### config.mk
export PLATFORM = ihp-sg13g2
export DESIGN_NAME = multicycle_controller
export DESIGN_NICKNAME = d
export VERILOG_FILES = /design/src/rtl/arm_ctrl_pkg.sv /design/src/rtl/alu_decoder.sv /design/src/rtl/multicycle_controller.sv
export SDC_FILE = /design/constraint.sdc
export NUM_CORES = 1
export LEC_CHECK = 0
export ABC_CLOCK_PERIOD_IN_PS = 900
export BUFFER_PORTS_ARGS = -buffer_cell sg13g2_buf_4
export CORE_AREA = 18 18 81 84
export CTS_CLUSTER_SIZE = 6
export DETAILED_ROUTE_END_ITERATION = 10
export DIE_AREA = 0 0 99 102
export PLACE_DENSITY = 0.47
export SYNTH_ARGS = -nofsm -noshare
export SYNTH_HDL_FRONTEND = slang
export SYNTH_SLANG_ARGS = --single-unit
### constraint.sdc
create_clock -name clk -period 0.9 [get_ports clk]
set_input_delay 0.135 -clock clk [delete_from_list [all_inputs] [get_ports clk]]
set_output_delay 0.135 -clock clk [all_outputs]
set_load 0.02 [all_outputs]
### src/rtl/arm_ctrl_pkg.sv
// Shared types and encodings for the multicycle ARM control unit:
// FSM states, opcode classes, ALU operations and datapath select codes.
package arm_ctrl_pkg;

  typedef enum logic [3:0] {
    FETCH  = 4'd0,
    DECODE = 4'd1,
    MEMADR = 4'd2,
    MEMRD  = 4'd3,
    MEMWB  = 4'd4,
    MEMWR  = 4'd5,
    EXECR  = 4'd6,
    EXECI  = 4'd7,
    ALUWB  = 4'd8,
    BRANCH = 4'd9
  } state_t;

  localparam logic [1:0] OP_DP    = 2'b00;
  localparam logic [1:0] OP_MEM   = 2'b01;
  localparam logic [1:0] OP_BR    = 2'b10;
  localparam logic [1:0] OP_UNDEF = 2'b11;

  typedef enum logic [1:0] {
    ALU_ADD = 2'b00,
    ALU_SUB = 2'b01,
    ALU_AND = 2'b10,
    ALU_ORR = 2'b11
  } alu_control_t;

  localparam logic [3:0] CMD_ADD = 4'b0100;
  localparam logic [3:0] CMD_SUB = 4'b0010;
  localparam logic [3:0] CMD_AND = 4'b0000;
  localparam logic [3:0] CMD_ORR = 4'b1100;

  localparam logic [1:0] SRC_A_REG    = 2'b00;
  localparam logic [1:0] SRC_A_PC     = 2'b01;
  localparam logic [1:0] SRC_A_ALUOUT = 2'b10;

  localparam logic [1:0] SRC_B_REG  = 2'b00;
  localparam logic [1:0] SRC_B_IMM  = 2'b01;
  localparam logic [1:0] SRC_B_FOUR = 2'b10;

  localparam logic [1:0] RES_ALUOUT = 2'b00;
  localparam logic [1:0] RES_READ   = 2'b01;
  localparam logic [1:0] RES_ALU    = 2'b10;

endpackage

### src/rtl/alu_decoder.sv
// ALU operation and flag-write decode for data-processing execute states.
// Unsupported commands fall back to ADD and never touch the flags.
module alu_decoder
  import arm_ctrl_pkg::*;
(
  input  logic [4:0]   funct,
  input  logic         alu_op,
  output alu_control_t alu_control,
  output logic [1:0]   flag_w
);

  logic s_bit;
  assign s_bit = funct[0];

  // NOTE: every output gets a default before the case so no path leaves it unassigned (no latch).
  always_comb begin
    alu_control = ALU_ADD;
    flag_w      = 2'b00;
    if (alu_op) begin
      case (funct[4:1])
        CMD_ADD: begin alu_control = ALU_ADD; flag_w = {s_bit, s_bit}; end
        CMD_SUB: begin alu_control = ALU_SUB; flag_w = {s_bit, s_bit}; end
        CMD_AND: begin alu_control = ALU_AND; flag_w = {s_bit, 1'b0};  end
        CMD_ORR: begin alu_control = ALU_ORR; flag_w = {s_bit, 1'b0};  end
        default: begin alu_control = ALU_ADD; flag_w = 2'b00;          end
      endcase
    end
  end

endmodule

### src/rtl/multicycle_controller.sv
// Multicycle ARM control unit: Moore FSM plus instruction decode producing the
// per-cycle write requests for CondLogic and the datapath mux selects.
module multicycle_controller
  import arm_ctrl_pkg::*;
#(
  parameter logic [3:0] PC_REG = 4'd15
) (
  input  logic       clk,
  input  logic       reset,
  input  logic [1:0] op,
  input  logic [5:0] funct,
  input  logic [3:0] rd,
  output logic       pcs,
  output logic       reg_w,
  output logic       mem_w,
  output logic [1:0] flag_w,
  output logic       next_pc,
  output logic       ir_write,
  output logic       adr_src,
  output logic [1:0] alu_src_a,
  output logic [1:0] alu_src_b,
  output logic [1:0] result_src,
  output logic [1:0] imm_src,
  output logic [1:0] reg_src,
  output logic [1:0] alu_control
);

  state_t state, state_next;

  logic s_reg_w, s_mem_w, s_next_pc, s_ir_write, s_branch, s_alu_op;
  alu_control_t alu_ctl;
  logic [1:0]   dec_flag_w;

  // NOTE: sequential state uses non-blocking assignment so all flops update together.
  always_ff @(posedge clk or posedge reset) begin
    if (reset) state <= FETCH;
    else       state <= state_next;
  end

  always_comb begin
    state_next = FETCH;
    case (state)
      FETCH:  state_next = DECODE;
      DECODE: begin
        case (op)
          OP_MEM:  state_next = MEMADR;
          OP_DP:   state_next = funct[5] ? EXECI : EXECR;
          OP_BR:   state_next = BRANCH;
          default: state_next = FETCH;
        endcase
      end
      MEMADR: state_next = funct[0] ? MEMRD : MEMWR;
      MEMRD:  state_next = MEMWB;
      EXECR,
      EXECI:  state_next = ALUWB;
      // MEMWB, MEMWR, ALUWB, BRANCH and illegal encodings all return to FETCH
      default: state_next = FETCH;
    endcase
  end

  always_comb begin
    s_reg_w    = 1'b0;
    s_mem_w    = 1'b0;
    s_next_pc  = 1'b0;
    s_ir_write = 1'b0;
    s_branch   = 1'b0;
    s_alu_op   = 1'b0;
    adr_src    = 1'b0;
    alu_src_a  = SRC_A_REG;
    alu_src_b  = SRC_B_REG;
    result_src = RES_ALUOUT;
    case (state)
      FETCH: begin
        s_ir_write = 1'b1;
        s_next_pc  = 1'b1;
        alu_src_a  = SRC_A_PC;
        alu_src_b  = SRC_B_FOUR;
        result_src = RES_ALU;
      end
      DECODE: begin
        alu_src_a  = SRC_A_PC;
        alu_src_b  = SRC_B_FOUR;
        result_src = RES_ALU;
      end
      MEMADR: alu_src_b = SRC_B_IMM;
      MEMRD:  adr_src   = 1'b1;
      MEMWB: begin
        result_src = RES_READ;
        s_reg_w    = 1'b1;
      end
      MEMWR: begin
        adr_src = 1'b1;
        s_mem_w = 1'b1;
      end
      EXECR: s_alu_op = 1'b1;
      EXECI: begin
        alu_src_b = SRC_B_IMM;
        s_alu_op  = 1'b1;
      end
      ALUWB: s_reg_w = 1'b1;
      BRANCH: begin
        alu_src_a  = SRC_A_ALUOUT;
        alu_src_b  = SRC_B_IMM;
        result_src = RES_ALU;
        s_branch   = 1'b1;
      end
      default: ;
    endcase
  end

  alu_decoder u_alu_decoder (
    .funct       (funct[4:0]),
    .alu_op      (s_alu_op),
    .alu_control (alu_ctl),
    .flag_w      (dec_flag_w)
  );

  // Write requests are held off while reset is asserted; state is already FETCH then.
  assign reg_w       = s_reg_w    & ~reset;
  assign mem_w       = s_mem_w    & ~reset;
  assign next_pc     = s_next_pc  & ~reset;
  assign ir_write    = s_ir_write & ~reset;
  assign flag_w      = reset ? 2'b00 : dec_flag_w;
  assign pcs         = ((s_reg_w & (rd == PC_REG)) | s_branch) & ~reset;
  assign alu_control = alu_ctl;
  assign imm_src     = op;
  assign reg_src     = {op == OP_MEM, op == OP_BR};

endmodule

==> results of run 1 <==
-- cell type report --
class / instances / share of cell area
clock buffers: 3 / 0.0187
inverters: 5 / 0.0211
multi-input cells: 49 / 0.352
flip-flops and latches: 4 / 0.139
repair buffers: 51 / 0.469
-- path summary, 6_finish.rpt --
check / end / depth (start not counted) / slack (ns) / from
worst max-delay path: pcs / 4 / -0.11 / state[0]$_DFF_PP0_
worst min-delay path: state[1]$_DFF_PP0_ / 3 / 0.18 / funct[0]
worst max register to register: state[1]$_DFF_PP0_ / 5 / 0.10 / state[0]$_DFF_PP0_
worst min register to register: state[3]$_DFF_PP0_ / 2 / 0.36 / state[3]$_DFF_PP0_
max in group asynchronous: state[2]$_DFF_PP0_ / 3 / 0.51 / reset
min in group asynchronous: state[0]$_DFF_PP0_ / 3 / 0.36 / reset
-- synthesized netlist by cell type (all sizes together) --
| cell type | n |
|---|---|
| xor2 | 3 |
| buf | 6 |
| nand2b | 3 |
| and2 | 1 |
| xnor2 | 2 |
| nor2b | 6 |
| dfrbpq | 4 |
| or2 | 1 |
| or4 | 1 |
| nand4 | 1 |
| nor3 | 5 |
| o21ai | 3 |
| inv | 5 |
| nand2 | 4 |
| nand3 | 3 |
| a22oi | 2 |
| and4 | 1 |
| nor2 | 9 |
| a21oi | 3 |
| nor4 | 1 |
-- power groups by stage --
| stage | registers, uW | clock network (uW) | logic, uW |
|---|---|---|---|
| after floorplan | 417 | 0 | 676 |
| after global placement | 411 | 0 | 1110 |
| after detailed placement | 416 | 0 | 1110 |
| after CTS | 425 | 116 | 1290 |
| after global routing | 434 | 126 | 1470 |
| final | 424 | 114 | 1380 |
-- metal layers --
metal   track usage  part of all wire  wire, um  up-vias
Metal2       0.0931              0.61      1460      243
Metal4            0                 0         0        0
Metal1            -                 -         -      307
Metal5            0                 0         0        -
Metal3       0.0513              0.38       915        0
-- cell families (layout without fill, tap and decap cells) --
family          count (synthesis)  in the layout  synth area share
compound gates                  8              8            0.0967
buf+inv                        11             59             0.141
xor+xnor                        5              5            0.0922
flops                           4              4             0.249
simple gates                   36             36             0.422
-- repair_timing --
action                                  CTS  global route
pin swaps                                 8             4
endpoints found under the setup margin   16            16
resized for setup                        13             6
hold buffers                              0             0
setup buffers                             3             3
-- metrics by stage --
stage,power (uW),TNS (ns)
final,1910,-0.874
after global routing,2030,-1.73
after global placement,1520,0
after detailed placement,1520,-0.0114
after CTS,1830,-0.996
after floorplan,1090,0
-- worst register-to-register path, stage delays in order (launching register included) --
cell and delay [ns]:
dfrbpq_2 0.19, buf_1 0.10, buf_1 0.11, nor2b_1 0.13, nand2b_1 0.07, a21oi_1 0.07
==> flow_metrics.tcl, run 1 <==
set metrics [dict create \
    outcome "finished with violations" \
    failed_checks "setup timing" \
    fmaxAchievable_ghz 0.992 \
    maxSlewHeadroom 0.940 \
    synthToLayoutAreaGrowth_pct 85.3 \
    synth_top_area_cell "dfrbpq_1" \
    grt_max_degree 7 \
    fin_util 0.364 \
    setup_slack_ns -0.108 \
    multi_input_area_sq_um 513 \
    end_kind "output port" \
    die-area_sq_um 10100 \
    die_h_um 102 \
    p_per_area_nw_per_um2 1310 \
    clk_latency_ns 0.14 \
    final_common_cell "buf_4" \
    final_cell_mix "buf_4 (27), buf_1 (15), nor2_1 (7), buf_8 (7), buf_2 (5)" \
    cap_viol_max_count 0 \
    tapcell.inserted 0 \
    swShare 0.370 \
    reg.largest.list "state (4)" \
    rsz0062_at_grt "true" \
    seqPwrFrac 0.221 \
    fin_crit_sh 1.12 \
    drt_iter0_markers 25 \
    final_hold_viol_count 0 \
    timing.hold.ws_ns 0.179 \
    num_vias 550 \
    worst_pin_slew_ns 0.151 \
    synthCells 64 \
    crit_slowest_cell "or4_2" \
    grt_pass1_wl_um 3770 \
    cpLargestDelayFamily "simple AND/OR/NAND/NOR gates" \
    vdd_drop_max_mv 7.60 \
    track_usage 0.0350 \
    cp_max_fo 4 \
    portBuffers 33 \
    drc 0 \
    slowest_delay_ns 0.27 \
    largest_reg_flops 4 \
    cp.buffers_inverters 2 \
    postRouteAntennaNets 0 \
    nNetsFinal 128 \
    wl_um 2380 \
    post_drt_wl_per_cell_um 21.2 \
    syn_area_sq_um 787 \
    die_w_um 99 \
    place_area_sq_um 1290 \
    largest_register "state" \
    drive_gt1_frac 0.500 \
    rows 17 \
    crit_type "flip-flop to output port" \
    startpoint_type "flip-flop" \
    hold_path_class "primary input to flip-flop" \
    power_frac_comb 0.719 \
    synth_nets 78 \
    clk_pin_slew_worst_paths_ns 0.04 \
    clockPowerShare 0.059 \
    final-setup-viol-count 14 \
    seq_area_frac_synth 0.249 \
    fin_crit_ns 1.01 \
    synth_top_cell_area_share 0.249 \
    drv_fanout 0 \
    syn_avg_cell_area_sq_um 12.3 \
    yosys_warnings 1 \
    synth.distinct_cells 24 \
    p_leak_uw 0.171 \
    start_util 0.196 \
    fill_cells 274 \
    antenna_found_initial 0 \
    drt_first_pass_iters 3 \
    power.internal_uw 1210 \
    cp.arrival_ns 0.87 \
    cts_tree "done" \
    cts_buffers 3 \
    ios 34 \
    ys_ff_latch 4 \
    fin_area_sq_um 1460 \
    htreeDepth 1 \
    vias_per_cell 4.91 \
    seqCellArea_sq_um 203 \
    grt.overflow.total 0 \
    drv_slew 0 \
    dp_hpwl_um 2070 \
    crit_required_ns 0.76 \
    core_area_sq_um 4010 \
    crit_chain "inv_2 > or4_2 > o21ai_1 > buf_4" \
    stdcell_count 112 \
    clk_root_buffer_cell "buf_2" \
    clockBufferDepth 2 \
    switchingPower_uw 709 \
    grt_pass1_vias 565 \
    clock_skew_ns 0.00645 \
    globalplace.congestion 0.531 \
    synth_area_leaders "dfrbpq_1 (25%), nor2_1 (8.3%), buf_16 (5.8%)" \
    antenna_cells 0 \
    clock-sinks 4 \
    place_inst 104 \
    dp_slack_ns -0.0114 \
]
Note: power is estimated with default switching activity, not from simulation.
==> run 2, diff against run 1 <==
ABC_CLOCK_PERIOD_IN_PS = 1000   (was 900)
PLACE_DENSITY = 0.46   (was 0.47)
clock period = 1 ns   (was 0.9 ns; I/O delays follow)
==> flow_metrics.tcl, run 2 (synthesis gave the netlist of run 1 again) <==
set metrics [dict create \
    antenna_cells 0 \
    globalplace.congestion 0.520 \
    grt_pass1_wl_um 3690 \
    nNetsFinal 122 \
    ios 34 \
    cp.arrival_ns 0.87 \
    final-setup-viol-count 3 \
    cts_buffers 3 \
    tapcell.inserted 0 \
    clock-sinks 4 \
    rsz0062_at_grt "true" \
    fin_crit_ns 1.02 \
    largest_register "state" \
    drv_fanout 0 \
    drt_first_pass_iters 4 \
    crit_chain "nor2b_2 > nand4_1 > nor3_2 > buf_4" \
    clk_pin_slew_worst_paths_ns 0.03 \
    fmaxAchievable_ghz 0.982 \
    timing.setup.tns_ns -0.0317 \
    drive_gt1_frac 0.519 \
    clk_root_buffer_cell "buf_2" \
    die-area_sq_um 10100 \
    clock_skew_ns 0.00123 \
    reg.largest.list "state (4)" \
    post_drt_wl_per_cell_um 21.7 \
    grt.overflow.total 0 \
    synthToLayoutAreaGrowth_pct 73.0 \
    hold_path_class "primary input to flip-flop" \
    final_common_cell "buf_4" \
    die_h_um 102 \
    drv_slew 0 \
    crit_required_ns 0.85 \
    vdd_drop_max_mv 9.36 \
    slowest_delay_ns 0.20 \
    drc 0 \
    portBuffers 33 \
    crit_slowest_cell "dfrbpq_2" \
    cts_tree "done" \
    crit_type "flip-flop to output port" \
    dp_hpwl_um 1980 \
    track_usage 0.0344 \
    cpLargestDelayFamily "simple AND/OR/NAND/NOR gates" \
    wl_um 2300 \
    p_per_area_nw_per_um2 1120 \
    cp.buffers_inverters 1 \
    clk_latency_ns 0.13 \
    antenna_found_initial 0 \
    startpoint_type "flip-flop" \
    fin_crit_sh 1.02 \
    drt_iter0_markers 17 \
    rows 17 \
    num_vias 519 \
    cap_viol_max_count 0 \
    cts_hold_buffers 0 \
    setup_slack_ns -0.0186 \
    p_leak_uw 0.175 \
    start_util 0.196 \
    failed_checks "setup timing" \
    worst_pin_slew_ns 0.155 \
    p_total_uw 1530 \
    final_hold_viol_count 0 \
    final_cell_mix "buf_4 (31), buf_1 (9), nor2_1 (8)" \
    grt_pass1_vias 572 \
    htreeDepth 1 \
    die_w_um 99 \
    clockBufferDepth 2 \
    end_kind "output port" \
    maxSlewHeadroom 0.938 \
    largest_reg_flops 4 \
    cp_max_fo 5 \
    postRouteAntennaNets 0 \
    fill_cells 276 \
    outcome "finished with violations" \
    timing.hold.ws_ns 0.197 \
    core_area_sq_um 4010 \
    grt_max_degree 9 \
    vias_per_cell 4.90 \
    dp_slack_ns 0.0536 \
]
## run 2: final cells by class
cell class / count / area [sq um] / share of cell area
clock buffer: 3 / 27.2 / 0.0200
inverter: 5 / 32.7 / 0.0240
multi-input combinational: 49 / 510 / 0.374
sequential: 4 / 203 / 0.149
timing repair buffer: 45 / 590 / 0.433
## run 2: path summary, 6_finish.rpt
check	from	slack, ns	cells after the start	end
setup / recovery	state[1]$_DFF_PP0_	-0.02	4	flag_w[0]
hold / removal	funct[0]	0.20	3	state[1]$_DFF_PP0_
setup reg to reg	state[0]$_DFF_PP0_	0.26	4	state[1]$_DFF_PP0_
hold reg to reg	state[0]$_DFF_PP0_	0.37	3	state[1]$_DFF_PP0_
max in group asynchronous	reset	0.58	3	state[0]$_DFF_PP0_
min in group asynchronous	reset	0.40	3	state[1]$_DFF_PP0_
## run 2: worst min-delay path, cell delays in order
cell     delay, ns
buf_4         0.06
nand3_1       0.04
a21oi_1       0.05
## run 2: routing by layer
layer / GRT usage / wire [um] / share of wire
Metal2: 0.0921 / 1530 / 0.67
Metal3: 0.0498 / 767 / 0.33
Metal4: 0 / 0 / 0
Metal5: 0 / 0 / 0
## run 2: power by group
part	internal, uW	switching [uW]
registers	335	52.3
clock network	58.4	38.9
logic	542	506
## run 2: stage by stage
| step | utilization | cells | area, sq um |
|---|---|---|---|
| 2_1_floorplan | - | 64 | 787 |
| 3_5_place_dp | 0.308 | 98 | 1240 |
| 3_3_place_gp | 0.308 | 98 | 1240 |
| 6_report | 0.340 | 106 | 1360 |
| 4_1_cts | 0.327 | 104 | 1310 |
| 5_1_grt | 0.340 | 106 | 1360 |
## run 2: repair_timing
action | 4_1_cts | 5_1_grt
setup buffers | 3 | 2
resized for setup | 9 | 7
pin swaps | 4 | 2
setup endpoints to repair | 8 | 12
==> run 3, diff against run 2 <==
PLACE_DENSITY = 0.44   (was 0.46)
==> flow_metrics.tcl, run 3 (synthesis gave the netlist of run 1 again) <==
set metrics [dict create \
    final-setup-viol-count 4 \
    portBuffers 33 \
    cp.arrival_ns 0.90 \
    cp_max_fo 4 \
    die_w_um 99 \
    antenna_found_initial 0 \
    final_common_cell "buf_4" \
    num_vias 548 \
    drv_slew 0 \
    htreeDepth 1 \
    clk_pin_slew_worst_paths_ns 0.03 \
    grt_pass1_vias 557 \
    end_kind "output port" \
    post_drt_wl_per_cell_um 22.8 \
    clockPowerShare 0.061 \
    nNetsFinal 127 \
    outcome "finished with violations" \
    track_usage 0.0341 \
    tapcell.inserted 0 \
    antenna_cells 0 \
    final_hold_viol_count 0 \
    globalplace.congestion 0.512 \
    grt_max_degree 8 \
    die_h_um 102 \
    dp_hpwl_um 2040 \
    p_per_area_nw_per_um2 1120 \
    rows 17 \
    vias_per_cell 4.94 \
    die-area_sq_um 10100 \
    wl_um 2530 \
    start_util 0.196 \
    drt_iter0_markers 48 \
    synthToLayoutAreaGrowth_pct 81.8 \
    largest_register "state" \
    failed_checks "setup timing" \
    clock_skew_ns 0.0000651 \
    grt.overflow.total 0 \
    clock-sinks 4 \
    drc 0 \
    vdd_drop_max_mv 9.47 \
    stdcell_count 111 \
    clk_root_buffer_cell "buf_2" \
    cts_hold_buffers 0 \
    power.internal_uw 970 \
    fin_crit_ns 1.05 \
    ios 34 \
    fill_cells 267 \
    postRouteAntennaNets 0 \
    setup_slack_ns -0.0474 \
    cts_buffers 3 \
    hold_path_class "primary input to flip-flop" \
    worst_pin_slew_ns 0.161 \
    power_frac_comb 0.697 \
    grt_pass1_wl_um 3730 \
    clk_latency_ns 0.13 \
    switchingPower_uw 633 \
    reg.largest.list "state (4)" \
    crit_required_ns 0.85 \
    maxSlewHeadroom 0.936 \
    cap_viol_max_count 0 \
    drive_gt1_frac 0.495 \
    drv_fanout 0 \
    p_leak_uw 0.173 \
    seqPwrFrac 0.243 \
    swShare 0.395 \
    core_area_sq_um 4010 \
    drt_first_pass_iters 4 \
    cts_tree "done" \
    crit_type "flip-flop to output port" \
    place_inst 97 \
    fin_crit_sh 1.05 \
    clockBufferDepth 2 \
    fmaxAchievable_ghz 0.955 \
    timing.setup.tns_ns -0.108 \
    rsz0062_at_grt "true" \
    largest_reg_flops 4 \
    final_cell_mix "buf_4 (31), buf_1 (15), nor2_1 (9)" \
    startpoint_type "flip-flop" \
]
-- run 3: cell type report --
cell class	count	area [sq um]	share of cell area
repair buffers	50	639	0.446
flip-flops and latches	4	203	0.142
clock buffers	3	27.2	0.0190
inverters	5	38.1	0.0266
multi-input cells	49	524	0.366
-- run 3: power by group through the flow --
stage | logic [uW] | registers (uW) | clock network, uW
floorplan | 591 | 375 | 0
finish | 1120 | 389 | 97.0
CTS | 1020 | 383 | 96.7
global placement | 934 | 385 | 0
global route | 1200 | 397 | 109
detailed placement | 912 | 382 | 0
-- run 3: stage by stage --
stage / hold WS [ns] / util / setup WS, ns / total power (uW) / instance area, sq um
floorplan: 0.260 / - / 0.0716 / 966 / 787
global placement: 0.323 / 0.306 / 0.0709 / 1320 / 1230
detailed placement: 0.325 / 0.306 / 0.0456 / 1290 / 1230
CTS: 0.213 / 0.332 / -0.0287 / 1500 / 1330
global route: 0.227 / 0.357 / -0.104 / 1700 / 1430
finish: 0.211 / 0.357 / -0.0474 / 1600 / 1430
-- run 3: final timing paths --
kind	from	end	slack, ns	cells past startpoint
max in group asynchronous	reset	state[2]$_DFF_PP0_	0.60	3
hold / removal	funct[0]	state[1]$_DFF_PP0_	0.21	3
setup / recovery	state[0]$_DFF_PP0_	pcs	-0.05	4
hold reg to reg	state[3]$_DFF_PP0_	state[3]$_DFF_PP0_	0.37	2
setup reg to reg	state[1]$_DFF_PP0_	state[0]$_DFF_PP0_	0.22	5
min in group asynchronous	reset	state[3]$_DFF_PP0_	0.38	3
-- run 3: worst max-delay path: stages (launching register included) --
cell	delay, ns
dfrbpq_2	0.20
inv_4	0.03
or4_2	0.28
o21ai_1	0.12
buf_4	0.13
-- run 3: timing repair --
item                                    in CTS  in global routing
setup buffers                                7                  4
pin swaps                                    5                  3
endpoints found under the setup margin       8                 12
resized for setup                            7                 12
endpoints found under the hold margin        0                  0
-- run 3: routing by layer --
layer,track usage,wire length [um]
Metal3,0.0446,799
Metal2,0.0973,1720
Metal4,0,8
Metal5,0,0
